### src/rtl/ps2_pkg.sv
// Shared PS/2 definitions: scan codes, host commands and the host-transmit state encoding.
package ps2_pkg;

    localparam logic [7:0] SC_RELEASE   = 8'hF0;
    localparam logic [7:0] SC_EXTEND    = 8'hE0;
    localparam logic [7:0] SC_KEY_A     = 8'h1C;
    localparam logic [7:0] SC_KEY_SPACE = 8'h29;
    localparam logic [7:0] SC_KEY_ENTER = 8'h5A;
    localparam logic [7:0] SC_KEY_ESC   = 8'h76;

    localparam logic [7:0] CMD_SET_LEDS = 8'hED;
    localparam logic [7:0] CMD_ENABLE   = 8'hF4;
    localparam logic [7:0] CMD_RESET    = 8'hFF;

    typedef enum logic [2:0] {
        ST_IDLE      = 3'd0,
        ST_INHIBIT   = 3'd1,
        ST_RTS       = 3'd2,
        ST_SHIFT     = 3'd3,
        ST_ACK       = 3'd4,
        ST_WAIT_IDLE = 3'd5
    } ps2_state_t;

    // PS/2 frames carry odd parity: the parity bit makes the total count of ones odd.
    function automatic logic odd_parity(input logic [7:0] d);
        return ~^d;
    endfunction

endpackage

### src/rtl/ps2_line_filter.sv
// PS/2 line conditioner: 2-FF synchronizer, 4-sample glitch filter and falling-edge strobe.
module ps2_line_filter (
    input  logic clk,
    input  logic rst,
    input  logic line,
    output logic filt,
    output logic fall
);

    logic       sync1_r;
    logic       sync2_r;
    logic [3:0] hist_r;
    logic       filt_r;
    logic       fall_r;

    // Synchronize, keep a 4-deep sample history and move the level only on a unanimous history.
    always_ff @(posedge clk or posedge rst) begin
        if (rst) begin
            sync1_r <= 1'b1;
            sync2_r <= 1'b1;
            hist_r  <= 4'b1111;
            filt_r  <= 1'b1;
            fall_r  <= 1'b0;
        end else begin
            sync1_r <= line;
            sync2_r <= sync1_r;
            hist_r  <= {hist_r[2:0], sync2_r};
            if (hist_r == 4'b1111) begin
                filt_r <= 1'b1;
            end else if (hist_r == 4'b0000) begin
                filt_r <= 1'b0;
            end else begin
                filt_r <= filt_r;
            end
            fall_r <= filt_r & (hist_r == 4'b0000);
        end
    end

    assign filt = filt_r;
    assign fall = fall_r;

endmodule

### src/rtl/ps2_tx.sv
// PS/2 host-to-device transmitter: inhibit, request-to-send, 11-bit frame shifted on device clock edges.
module ps2_tx
    import ps2_pkg::*;
#(
    parameter int INHIBIT_CYCLES = 5000,
    parameter int TIMEOUT_CYCLES = 750000
) (
    input  logic       clk,
    input  logic       rst,
    input  logic [7:0] tx_data,
    input  logic       tx_valid,
    output logic       tx_ready,
    input  logic       ps2_clk,
    input  logic       ps2_data,
    output logic       ps2_clk_oe,
    output logic       ps2_data_oe,
    output logic       done,
    output logic       ack_err,
    output logic       timeout
);

    localparam int IW = $clog2(INHIBIT_CYCLES + 1);
    localparam int TW = $clog2(TIMEOUT_CYCLES + 1);

    logic          clk_filt_s;
    logic          clk_fall_s;
    logic          dsync1_r;
    logic          dsync2_r;

    ps2_state_t    state_r,   state_n;
    logic [7:0]    data_r,    data_n;
    logic          parity_r,  parity_n;
    logic [3:0]    bit_cnt_r, bit_cnt_n;
    logic [IW-1:0] inh_cnt_r, inh_cnt_n;
    logic [TW-1:0] to_cnt_r,  to_cnt_n;
    logic          clk_oe_r,  clk_oe_n;
    logic          data_oe_r, data_oe_n;
    logic          done_r,    done_n;
    logic          ack_err_r, ack_err_n;
    logic          timeout_r, timeout_n;
    logic          tx_ready_r;

    ps2_line_filter u_clk_filter (
        .clk  (clk),
        .rst  (rst),
        .line (ps2_clk),
        .filt (clk_filt_s),
        .fall (clk_fall_s)
    );

    // Data line only needs metastability protection; it is sampled at filtered clock edges.
    always_ff @(posedge clk or posedge rst) begin
        if (rst) begin
            dsync1_r <= 1'b1;
            dsync2_r <= 1'b1;
        end else begin
            dsync1_r <= ps2_data;
            dsync2_r <= dsync1_r;
        end
    end

    // Next-state and next-output logic; outputs are registered from these values.
    always_comb begin
        state_n   = state_r;
        data_n    = data_r;
        parity_n  = parity_r;
        bit_cnt_n = bit_cnt_r;
        inh_cnt_n = inh_cnt_r;
        to_cnt_n  = to_cnt_r;
        clk_oe_n  = clk_oe_r;
        data_oe_n = data_oe_r;
        done_n    = 1'b0;
        ack_err_n = 1'b0;
        timeout_n = 1'b0;
        case (state_r)
            ST_IDLE: begin
                clk_oe_n  = 1'b0;
                data_oe_n = 1'b0;
                if (tx_valid) begin
                    data_n    = tx_data;
                    parity_n  = odd_parity(tx_data);
                    bit_cnt_n = 4'd0;
                    inh_cnt_n = '0;
                    clk_oe_n  = 1'b1;
                    state_n   = ST_INHIBIT;
                end else begin
                    state_n   = ST_IDLE;
                end
            end
            ST_INHIBIT: begin
                clk_oe_n  = 1'b1;
                data_oe_n = 1'b0;
                if (inh_cnt_r == IW'(INHIBIT_CYCLES - 1)) begin
                    clk_oe_n  = 1'b0;
                    data_oe_n = 1'b1;
                    to_cnt_n  = '0;
                    state_n   = ST_RTS;
                end else begin
                    inh_cnt_n = inh_cnt_r + IW'(1);
                end
            end
            ST_RTS, ST_SHIFT, ST_ACK: begin
                clk_oe_n = 1'b0;
                if (clk_fall_s) begin
                    to_cnt_n = '0;
                    case (state_r)
                        ST_RTS: begin
                            // First device edge: the device has latched the start bit.
                            data_oe_n = ~data_r[0];
                            bit_cnt_n = 4'd1;
                            state_n   = ST_SHIFT;
                        end
                        ST_SHIFT: begin
                            if (bit_cnt_r < 4'd8) begin
                                data_oe_n = ~data_r[bit_cnt_r[2:0]];
                                bit_cnt_n = bit_cnt_r + 4'd1;
                            end else if (bit_cnt_r == 4'd8) begin
                                data_oe_n = ~parity_r;
                                bit_cnt_n = 4'd9;
                            end else begin
                                data_oe_n = 1'b0;
                                state_n   = ST_ACK;
                            end
                        end
                        ST_ACK: begin
                            data_oe_n = 1'b0;
                            if (dsync2_r == 1'b0) begin
                                done_n = 1'b1;
                            end else begin
                                ack_err_n = 1'b1;
                            end
                            state_n = ST_WAIT_IDLE;
                        end
                        default: begin
                            data_oe_n = 1'b0;
                            state_n   = ST_IDLE;
                        end
                    endcase
                end else if (to_cnt_r == TW'(TIMEOUT_CYCLES - 1)) begin
                    timeout_n = 1'b1;
                    data_oe_n = 1'b0;
                    state_n   = ST_IDLE;
                end else begin
                    to_cnt_n = to_cnt_r + TW'(1);
                end
            end
            ST_WAIT_IDLE: begin
                clk_oe_n  = 1'b0;
                data_oe_n = 1'b0;
                if (clk_filt_s && dsync2_r) begin
                    state_n = ST_IDLE;
                end else begin
                    state_n = ST_WAIT_IDLE;
                end
            end
            default: begin
                clk_oe_n  = 1'b0;
                data_oe_n = 1'b0;
                state_n   = ST_IDLE;
            end
        endcase
    end

    // State, datapath and registered outputs.
    always_ff @(posedge clk or posedge rst) begin
        if (rst) begin
            state_r    <= ST_IDLE;
            data_r     <= 8'h00;
            parity_r   <= 1'b0;
            bit_cnt_r  <= 4'd0;
            inh_cnt_r  <= '0;
            to_cnt_r   <= '0;
            clk_oe_r   <= 1'b0;
            data_oe_r  <= 1'b0;
            done_r     <= 1'b0;
            ack_err_r  <= 1'b0;
            timeout_r  <= 1'b0;
            tx_ready_r <= 1'b1;
        end else begin
            state_r    <= state_n;
            data_r     <= data_n;
            parity_r   <= parity_n;
            bit_cnt_r  <= bit_cnt_n;
            inh_cnt_r  <= inh_cnt_n;
            to_cnt_r   <= to_cnt_n;
            clk_oe_r   <= clk_oe_n;
            data_oe_r  <= data_oe_n;
            done_r     <= done_n;
            ack_err_r  <= ack_err_n;
            timeout_r  <= timeout_n;
            tx_ready_r <= (state_n == ST_IDLE);
        end
    end

    assign tx_ready    = tx_ready_r;
    assign ps2_clk_oe  = clk_oe_r;
    assign ps2_data_oe = data_oe_r;
    assign done        = done_r;
    assign ack_err     = ack_err_r;
    assign timeout     = timeout_r;

endmodule

### config.mk
export PLATFORM = ihp-sg13g2
export DESIGN_NAME = ps2_tx
export DESIGN_NICKNAME = d
export VERILOG_FILES = /design/src/rtl/ps2_pkg.sv /design/src/rtl/ps2_line_filter.sv /design/src/rtl/ps2_tx.sv
export SDC_FILE = /design/constraint.sdc
export NUM_CORES = 1
export LEC_CHECK = 0
export BUFFER_PORTS_ARGS = -buffer_cell sg13g2_buf_2
export CAP_MARGIN = 20
export CORE_AREA = 25 25 133 163
export CTS_CLUSTER_SIZE = 6
export DETAILED_ROUTE_END_ITERATION = 7
export DIE_AREA = 0 0 158 188
export HOLD_SLACK_MARGIN = 0.08
export PLACE_DENSITY = 0.62
export SLEW_MARGIN = 0
export SYNTH_ARGS = -nofsm -noshare
export SYNTH_HDL_FRONTEND = slang
export SYNTH_HIERARCHICAL = 1
export SYNTH_SLANG_ARGS = --single-unit
export TNS_END_PERCENT = 20
### constraint.sdc
create_clock -name clk -period 1.6 [get_ports clk]
set_input_delay 0.48 -clock clk [delete_from_list [all_inputs] [get_ports clk]]
set_output_delay 0.48 -clock clk [all_outputs]
set_load 0.02 [all_outputs]
==> impl_metrics.yaml, run 1 <==
power_and_ir_drop:
  p_total_uw: 3500
  leakagePower_uw: 0.492
  p_per_area_nw_per_um2: 484
  ir_drop_uv: 4810
layout:
  final_common_cell: "dfrbpq_1"
  diodes: 0
  final_nets: 457
  areaGrowthSynthToFinish_pct: 13.3
  drive_gt1_share_pct: 10.3
  design_area_um2: 7220
  fillers: 862
  layout_common_cells: "dfrbpq_1, inv_1, nor3_1"
  stdcell_count: 457
clocking:
  cts_buffer_depth: 2
  clock-root-buffer: "buf_4"
  htreeDepth: 4
  cts_tree: "done"
  cts_made_buffers: 17
  clk_latency_ps: 330
  clkTransAtPathRegs_ps: 30
  cts_num_sinks: 65
grt:
  overflow: 0
  grt_pass1_vias: 3019
  grt_start_max_net_pins: 17
  grt_pass1_wl_mm: 18.2
  gr-usage-all-layers_pct: 5.37
  antenna_found_initial: 0
sta:
  period_needed_ps: 1490
  rsz0062_at_grt: "false"
  tightest_slew_ps: 313
  clock_skew_ps: 4.86
  final_hold_viol_count: 0
  fmax_ghz: 0.673
  drv_fanout: 1
  setup_viol: 0
  final.period_utilization_pct: 92.9
  slew_headroom_pct: 87.5
  drv_slew: 0
  fin_setup_tns_ps: 0
  worst_hold_slack_ps: 193
placed_design:
  placedCellCount: 422
  port_buffers: 18
  place_congestion: 0.455
  dpl.hpwl_mm: 8.34
  placed_cell_area_um2: 6730
setup_path:
  worstSetupPathType: "flip-flop to flip-flop"
  cp-start-kind: "flip-flop"
  endpoint_kind: "flip-flop"
  crit_fanout: 6
  required_ps: 1810
  critPathArrivalTime_ps: 1700
detailed_routing:
  wirelength_mm: 11.1
  dr.pass1.iters: 4
  detail-route-antenna-nets: 0
  drt_iter0_markers: 161
  viasPerCell: 6.54
  drc: 0
  wl_per_cell_um: 24.3
  via_count: 2987
logic_synthesis:
  synth_nets: 395
  yosys_warnings: 4
  synth.distinct_cells: 30
  synth.yosys.seq_area_share_pct: 49.9
  avgSynthCellArea_um2: 16.7
  netlist_instances: 382
  synth_area_um2: 6380
  ys_seq_elements: 65
worst_hold_path:
  hp-class: "flip-flop to flip-flop"
floorplan:
  num_rows: 36
  dieHeight_um: 188
  die-area_um2: 29700
  core_area_um2: 14600
  start_util_pct: 43.6
  chipWidth_um: 158
  boundaryPins: 19
  taps: 0
outcome:
  violations: "max-fanout violations"
  outcome: "complete, but fails checks"
run:
  maxCapViolations: 0
==> where the power goes <==
part | switching [uW] | internal (uW)
Sequential | 4.37 | 2170
Clock | 481 | 780
Combinational | 39.3 | 25.5
==> layout make-up <==
class	count	area, um^2	area share [%]
Clock buffer	17	392	5.42
Timing Repair Buffer	57	475	6.58
Sequential cell	65	3180	44.1
Inverter	42	230	3.19
Clock inverter	15	81.6	1.13
Multi-Input combinational cell	261	2860	39.6
==> synthesized netlist by cell type <==
cell type	instances	area (um^2)
dfrbpq_1	65	3180
inv_1	42	229
nor3_1	32	290
nor2_1	23	167
mux2_1	21	381
nand3_1	21	191
a21oi_1	19	172
nand2_1	17	123
nand4_1	16	174
o21ai_1	14	127
buf_1	13	94.3
nor4_1	13	142
a21o_1	10	127
and2_1	10	90.7
xnor2_1	10	145
a221oi_1	9	131
or3_1	8	102
and4_1	6	87.1
nand2b_1	6	54.4
nor2b_1	6	54.4
and3_1	5	63.5
a22oi_1	4	43.4
nand3b_1	3	38.1
mux4_1	2	76.2
or2_1	2	18.1
buf_2	1	9.07
nor2_2	1	10.9
nor3_2	1	16.3
nor4_2	1	21.8
xor2_1	1	14.5
==> cell families (layout without fill, tap and decap cells) <==
| logic type | count (synthesis) | count (layout) | share of synthesized area (%) |
|---|---|---|---|
| xor+xnor | 11 | 11 | 2.50 |
| buf+inv | 56 | 131 | 5.21 |
| simple gates | 171 | 171 | 25.8 |
| flops | 65 | 65 | 49.9 |
| mux | 23 | 23 | 7.17 |
| compound gates | 56 | 56 | 9.41 |
==> path summary, 6_finish.rpt <==
check / start / to / slack [ps] / cells past startpoint
worst max-delay path: to_cnt_r[1] / to_cnt_r[13] / 110 / 5
worst min-delay path: u_clk_filter/sync1_r / u_clk_filter/sync2_r / 190 / 0
worst max register to register: to_cnt_r[1] / to_cnt_r[13] / 110 / 5
worst min register to register: u_clk_filter/sync1_r / u_clk_filter/sync2_r / 190 / 0
max in group asynchronous: rst / bit_cnt_r[2] / 750 / 4
min in group asynchronous: rst / to_cnt_r[17] / 410 / 2
==> worst max-delay path, stage by stage, from the launching register on <==
cell and delay [ps]:
dfrbpq_1 230, nand4_1 250, nor2_1 270, nand4_1 310, a21oi_1 130, mux2_1 180
==> sequential cells by signal (all words and copies together) (netlist names), 3 cells and up <==
signal / count
state_r: 3
bit_cnt_r: 4
u_clk_filter/hist_r: 4
data_r: 8
inh_cnt_r: 13
to_cnt_r: 20
==> per-stage QoR <==
stage               utilization, %  setup slack [ps]
global route                  49.4              17.1
CTS                           49.2               127
global placement              46.0               141
floorplan                        -               223
detailed placement            46.0              87.7
finish                        49.4               113
==> routing by layer <==
metal   track usage [%]  share of wire (%)  routed length, um  up-vias
Metal5                0                  0                  0        -
Metal3             8.15                 41               4560       62
Metal1                -                  -                  -     1555
Metal4            0.135                3.4                374        0
Metal2             13.7                 55               6150     1370
==> what timing repair did <==
action                                 CTS  global route
endpoints found under the hold margin    0             0
setup buffers                            0             3
hold buffers                             0             0
setup endpoints to repair                0             1
gates resized for setup                  0             0
(Power assumes the default switching activity.)
==> run 2: changes to the inputs <==
--- a/config.mk
+++ b/config.mk
@@ -7,15 +7,14 @@
 export LEC_CHECK = 0
 export BUFFER_PORTS_ARGS = -buffer_cell sg13g2_buf_2
 export CAP_MARGIN = 20
-export CORE_AREA = 25 25 133 163
+export CORE_AREA = 25 25 131 161
 export CTS_CLUSTER_SIZE = 6
 export DETAILED_ROUTE_END_ITERATION = 7
-export DIE_AREA = 0 0 158 188
+export DIE_AREA = 0 0 156 186
 export HOLD_SLACK_MARGIN = 0.08
 export PLACE_DENSITY = 0.62
 export SLEW_MARGIN = 0
 export SYNTH_ARGS = -nofsm -noshare
 export SYNTH_HDL_FRONTEND = slang
-export SYNTH_HIERARCHICAL = 1
 export SYNTH_SLANG_ARGS = --single-unit
 export TNS_END_PERCENT = 20
==> constraint.sdc (replaced) <==
create_clock -name clk -period 1.2 [get_ports clk]
set_input_delay 0.36 -clock clk [delete_from_list [all_inputs] [get_ports clk]]
set_output_delay 0.36 -clock clk [all_outputs]
set_load 0.02 [all_outputs]
==> impl_metrics.yaml, run 2 <==
outcome:
  outcome: "complete, but fails checks"
  violations: "max-fanout violations, negative setup slack"
grt:
  gr-usage-all-layers_pct: 5.79
  grt_pass1_wl_mm: 18.8
  grt_pass1_vias: 3090
  antenna_found_initial: 0
  overflow: 0
  grt_start_max_net_pins: 17
sta:
  rsz0062_at_grt: "true"
  finalWorstSetupSlack_ps: -42.4
  period_needed_ps: 1240
  final.period_utilization_pct: 104
  worst_hold_slack_ps: 129
  drv_slew: 0
  slew_headroom_pct: 89.8
  setup_viol: 6
  final_hold_viol_count: 0
  fmax_ghz: 0.805
  drv_fanout: 1
  fin_setup_tns_ps: -109
  clock_skew_ps: 7.28
  tightest_slew_ps: 255
clocking:
  clkTransAtPathRegs_ps: 30
  clk_latency_ps: 340
  cts_num_sinks: 65
  cts_made_buffers: 17
  clock-root-buffer: "buf_4"
  ctsHoldBuffers: 0
  htreeDepth: 4
  cts_tree: "done"
  cts_buffer_depth: 2
logic_synthesis:
  ys.flop_type: "dfrbpq_1"
  synth_nets: 378
  yosys_warnings: 1
  avgSynthCellArea_um2: 16.9
  synth_area_um2: 6180
  synth_area_leaders: "dfrbpq_1, o21ai_1, nand3_1, nand4_1, mux2_1"
  netlist_instances: 365
  synth_common_cells: "dfrbpq_1, o21ai_1, nand3_1"
  ys_seq_elements: 65
  synth.distinct_cells: 34
  synth.yosys.seq_area_share_pct: 51.5
  synth_top_area_share_pct: 51.5
  synth_top_area_cell: "dfrbpq_1"
  yosysMostFrequentCell: "dfrbpq_1"
setup_path:
  r2r_slack_ps: -40
  crit_fanout: 3
  cp-startpoint: "to_cnt_r[13]"
  setup.worst_path.end: "to_cnt_r[17]"
  rr_startpoint: "to_cnt_r[13]"
  endpoint_kind: "flip-flop"
  critPathArrivalTime_ps: 1460
  required_ps: 1420
  cp-start-kind: "flip-flop"
  rr_worst_depth: 9
  r2r_end: "to_cnt_r[17]"
  worstSetupPathType: "flip-flop to flip-flop"
placed_design:
  place_congestion: 0.471
  port_buffers: 18
  dpl.hpwl_mm: 8.77
  placed_cell_area_um2: 6950
  post-place-ws_ps: -98.4
layout:
  largest_reg_flops: 20
  diodes: 0
  top_register: "to_cnt_r"
  final-seq-area_um2: 3190
  multi_input_area_um2: 2790
  drive_gt1_share_pct: 19.6
  areaGrowthSynthToFinish_pct: 25.1
  fillers: 807
  final_core_util_pct: 55.6
  top_regs: "to_cnt_r (20), inh_cnt_r (13), data_r (8)"
  design_area_um2: 7730
  final_nets: 504
  final_common_cell: "buf_1"
  layout_common_cells: "buf_1, dfrbpq_1, inv_1"
floorplan:
  die-area_um2: 29000
  num_rows: 35
  taps: 0
  dieHeight_um: 186
  core_area_um2: 13900
  boundaryPins: 19
  chipWidth_um: 156
  start_util_pct: 44.4
run:
  maxCapViolations: 0
detailed_routing:
  drt_iter0_markers: 196
  metal3WireLength_mm: 4.42
  detail-route-antenna-nets: 0
  viasPerCell: 6.23
  wirelength_mm: 11.9
  dr.pass1.iters: 4
  wl_per_cell_um: 23.5
  metal2_length_mm: 6.86
  metal4_length_um: 583
  drc: 0
  via_count: 3139
worst_hold_path:
  min_from: "ps2_data"
  hp-class: "input port to flip-flop"
power_and_ir_drop:
  ir_drop_uv: 11400
  leakagePower_uw: 0.421
  p_per_area_nw_per_um2: 606
[run 2: worst min path at each step]
stage                                       to  slack, ps  depth (start not counted)
final                                 dsync1_r        130                          2
after global routing                  dsync1_r        100                          2
after CTS                 u_clk_filter.sync1_r        120                          2
after detailed placement  u_clk_filter.sync2_r        180                          0
after global placement                dsync2_r        180                          0
after floorplan                       dsync2_r        180                          0
[run 2: layout make-up]
class,instances,share of cell area (%)
multi-input cells,256,36.1
flip-flops and latches,65,41.2
repair buffers,123,14.5
clock buffers,17,5.07
clock inverters,15,1.06
inverters,28,2.02
[run 2: stage by stage]
step | cells | total power (uW)
after floorplan | 365 | 2970
after global placement | 455 | 3010
after detailed placement | 455 | 3020
after CTS | 495 | 4720
after global routing | 504 | 4830
final | 504 | 4680
[run 2: report_power, final]
group | switching, uW | internal, uW
Clock | 655 | 1040
Combinational | 51.2 | 36.1
Sequential | 5.14 | 2890
[run 2: what timing repair did]
| item | CTS | global route |
|---|---|---|
| pin swaps | 11 | 26 |
| setup endpoints to repair | 14 | 37 |
| setup buffers | 8 | 9 |
| gates resized for setup | 8 | 29 |
[run 2: cell families after synthesis]
logic type                share of synthesized area, %
muxes                                             4.76
and+or+nand+nor                                   24.8
buffers and inverters                             4.55
AOI/OAI and AO/OA                                 11.4
xor gates and xnor gates                          3.05
DFF                                               51.5
[run 2: layer usage]
metal	part of all wire [%]	GRT usage (%)	vias up
Metal1	-	-	1626
Metal2	58	15.8	1415
Metal3	37	7.78	98
Metal4	4.9	0.621	0
Metal5	0	0	-
[run 2: critical path: stages (launching register included)]
cell and delay, ps:
dfrbpq_1 190, nand3_1 100, buf_4 100, buf_2 80, nor4_2 190, buf_2 140, buf_2 90, nand3_1 90
nand4_1 70, nand3_1 80
==> run 3: changes to the inputs <==
--- a/config.mk
+++ b/config.mk
@@ -7,12 +7,14 @@
 export LEC_CHECK = 0
 export BUFFER_PORTS_ARGS = -buffer_cell sg13g2_buf_2
 export CAP_MARGIN = 20
-export CORE_AREA = 25 25 131 161
+export CELL_PAD_IN_SITES_DETAIL_PLACEMENT = 2
+export CELL_PAD_IN_SITES_GLOBAL_PLACEMENT = 2
+export CORE_AREA = 25 25 142 174
 export CTS_CLUSTER_SIZE = 6
 export DETAILED_ROUTE_END_ITERATION = 7
-export DIE_AREA = 0 0 156 186
+export DIE_AREA = 0 0 167 199
 export HOLD_SLACK_MARGIN = 0.08
-export PLACE_DENSITY = 0.62
+export PLACE_DENSITY = 0.73
 export SLEW_MARGIN = 0
 export SYNTH_ARGS = -nofsm -noshare
 export SYNTH_HDL_FRONTEND = slang
==> impl_metrics.yaml, run 3 (synthesized netlist as in run 2, its figures left out) <==
outcome:
  outcome: "complete, but fails checks"
  violations: "max-fanout violations, negative setup slack"
layout:
  top_regs: "to_cnt_r (20), inh_cnt_r (13), data_r (8)"
  diodes: 0
  design_area_um2: 8070
  top_register: "to_cnt_r"
  areaGrowthSynthToFinish_pct: 30.6
  final_core_util_pct: 47.1
  final_nets: 508
  final_common_cell: "buf_1"
  drive_gt1_share_pct: 21.9
  largest_reg_flops: 20
  fillers: 1106
  layout_common_cells: "buf_1, dfrbpq_1, buf_2"
clocking:
  clock-root-buffer: "buf_8"
  cts_made_buffers: 17
  cts_num_sinks: 65
  clk_latency_ps: 300
  cts_tree: "done"
  cts_buffer_depth: 2
  clkTransAtPathRegs_ps: 30
  htreeDepth: 4
floorplan:
  start_util_pct: 36.1
  boundaryPins: 19
  chipWidth_um: 167
  die-area_um2: 33200
  num_rows: 39
  core_area_um2: 17100
  taps: 0
  dieHeight_um: 199
power_and_ir_drop:
  ir_drop_uv: 42500
  p_total_uw: 5850
  leakagePower_uw: 0.603
  p_per_area_nw_per_um2: 725
detailed_routing:
  wirelength_mm: 14.7
  via_count: 3220
  detail-route-antenna-nets: 0
  wl_per_cell_um: 29.0
  viasPerCell: 6.34
  drc: 0
  dr.pass1.iters: 4
  drt_iter0_markers: 150
setup_path:
  crit_fanout: 5
  worstPathCellList: "nand4_1, buf_2, nor4_2, buf_2, and4_2, o21ai_1, nand3_1"
  cp-start-kind: "flip-flop"
  critPathArrivalTime_ps: 1430
  path_buf_inv: 2
  cp_common_cell: "buf_2"
  worstSetupPathType: "flip-flop to flip-flop"
  cp_slowest_cell: "and4_2"
  endpoint_kind: "flip-flop"
  required_ps: 1360
  critPathMaxStageDelay_ps: 240
  cpLargestDelayFamily: "simple AND/OR/NAND/NOR gates"
grt:
  grt_pass1_wl_mm: 23.5
  antenna_found_initial: 0
  grt_start_max_net_pins: 17
  gr-usage-all-layers_pct: 6.21
  grt_pass1_vias: 3496
  overflow: 0
sta:
  drv_fanout: 1
  tightest_slew_ps: 251
  rsz0062_at_grt: "true"
  drv_slew: 0
  slew_headroom_pct: 90.0
  final_hold_viol_count: 0
  setup_viol: 11
  finalWorstSetupSlack_ps: -75.0
  worst_hold_slack_ps: 173
  final.period_utilization_pct: 106
  fmax_ghz: 0.784
  period_needed_ps: 1270
  clock_skew_ps: 8.10
placed_design:
  placed_cell_area_um2: 7000
  port_buffers: 18
  dpl.hpwl_mm: 10.9
  place_congestion: 0.488
run:
  maxCapViolations: 0
worst_hold_path:
  hp-class: "input port to flip-flop"
## run 3: per-layer routing
| metal | vias to the layer above | wire length [um] | GRT usage, % |
|---|---|---|---|
| Metal3 | 58 | 5440 | 8.42 |
| Metal4 | 0 | 389 | 0.190 |
| Metal5 | - | 0 | 0 |
| Metal2 | 1518 | 8910 | 17.4 |
| Metal1 | 1644 | - | - |
## run 3: layout make-up
type	count	area (um^2)	share of cell area, %
inverter	28	158	1.96
clock inverter	15	81.6	1.01
sequential	65	3200	39.6
timing repair buffer	127	1070	13.2
multi-input combinational	256	2820	34.9
clock buffer	17	749	9.29
## run 3: where the power goes
part / switching, uW / total (uW) / internal, uW
Clock: 825 / 2850 / 2030
Combinational: 55.8 / 93.0 / 37.1
Sequential: 5.47 / 2900 / 2900
## run 3: final timing paths
path                       slack, ps         from                endpoint  depth (start not counted)
min reg2reg                      190     dsync1_r                dsync2_r                          0
max reg2reg                      -70  to_cnt_r[3]            to_cnt_r[15]                          7
max                              -70  to_cnt_r[3]            to_cnt_r[15]                          7
min                              170      ps2_clk    u_clk_filter.sync1_r                          2
max in group asynchronous        520          rst  u_clk_filter.hist_r[1]                          4
min in group asynchronous        310          rst            inh_cnt_r[4]                          2
## run 3: through the flow
step | setup TNS [ps] | cells | setup slack (ps)
2_1_floorplan | 0 | 365 | 9.18
3_3_place_gp | -156 | 465 | -93.2
3_5_place_dp | -590 | 465 | -132
4_1_cts | -240 | 505 | -47.9
5_1_grt | -1820 | 508 | -141
6_report | -416 | 508 | -75.0
## run 3: what timing repair did
action,CTS,global route
hold buffers,0,0
gates cloned,0,0
pin swaps,12,17
setup buffers,8,4
gates resized for setup,12,30
endpoints found under the setup margin,21,32
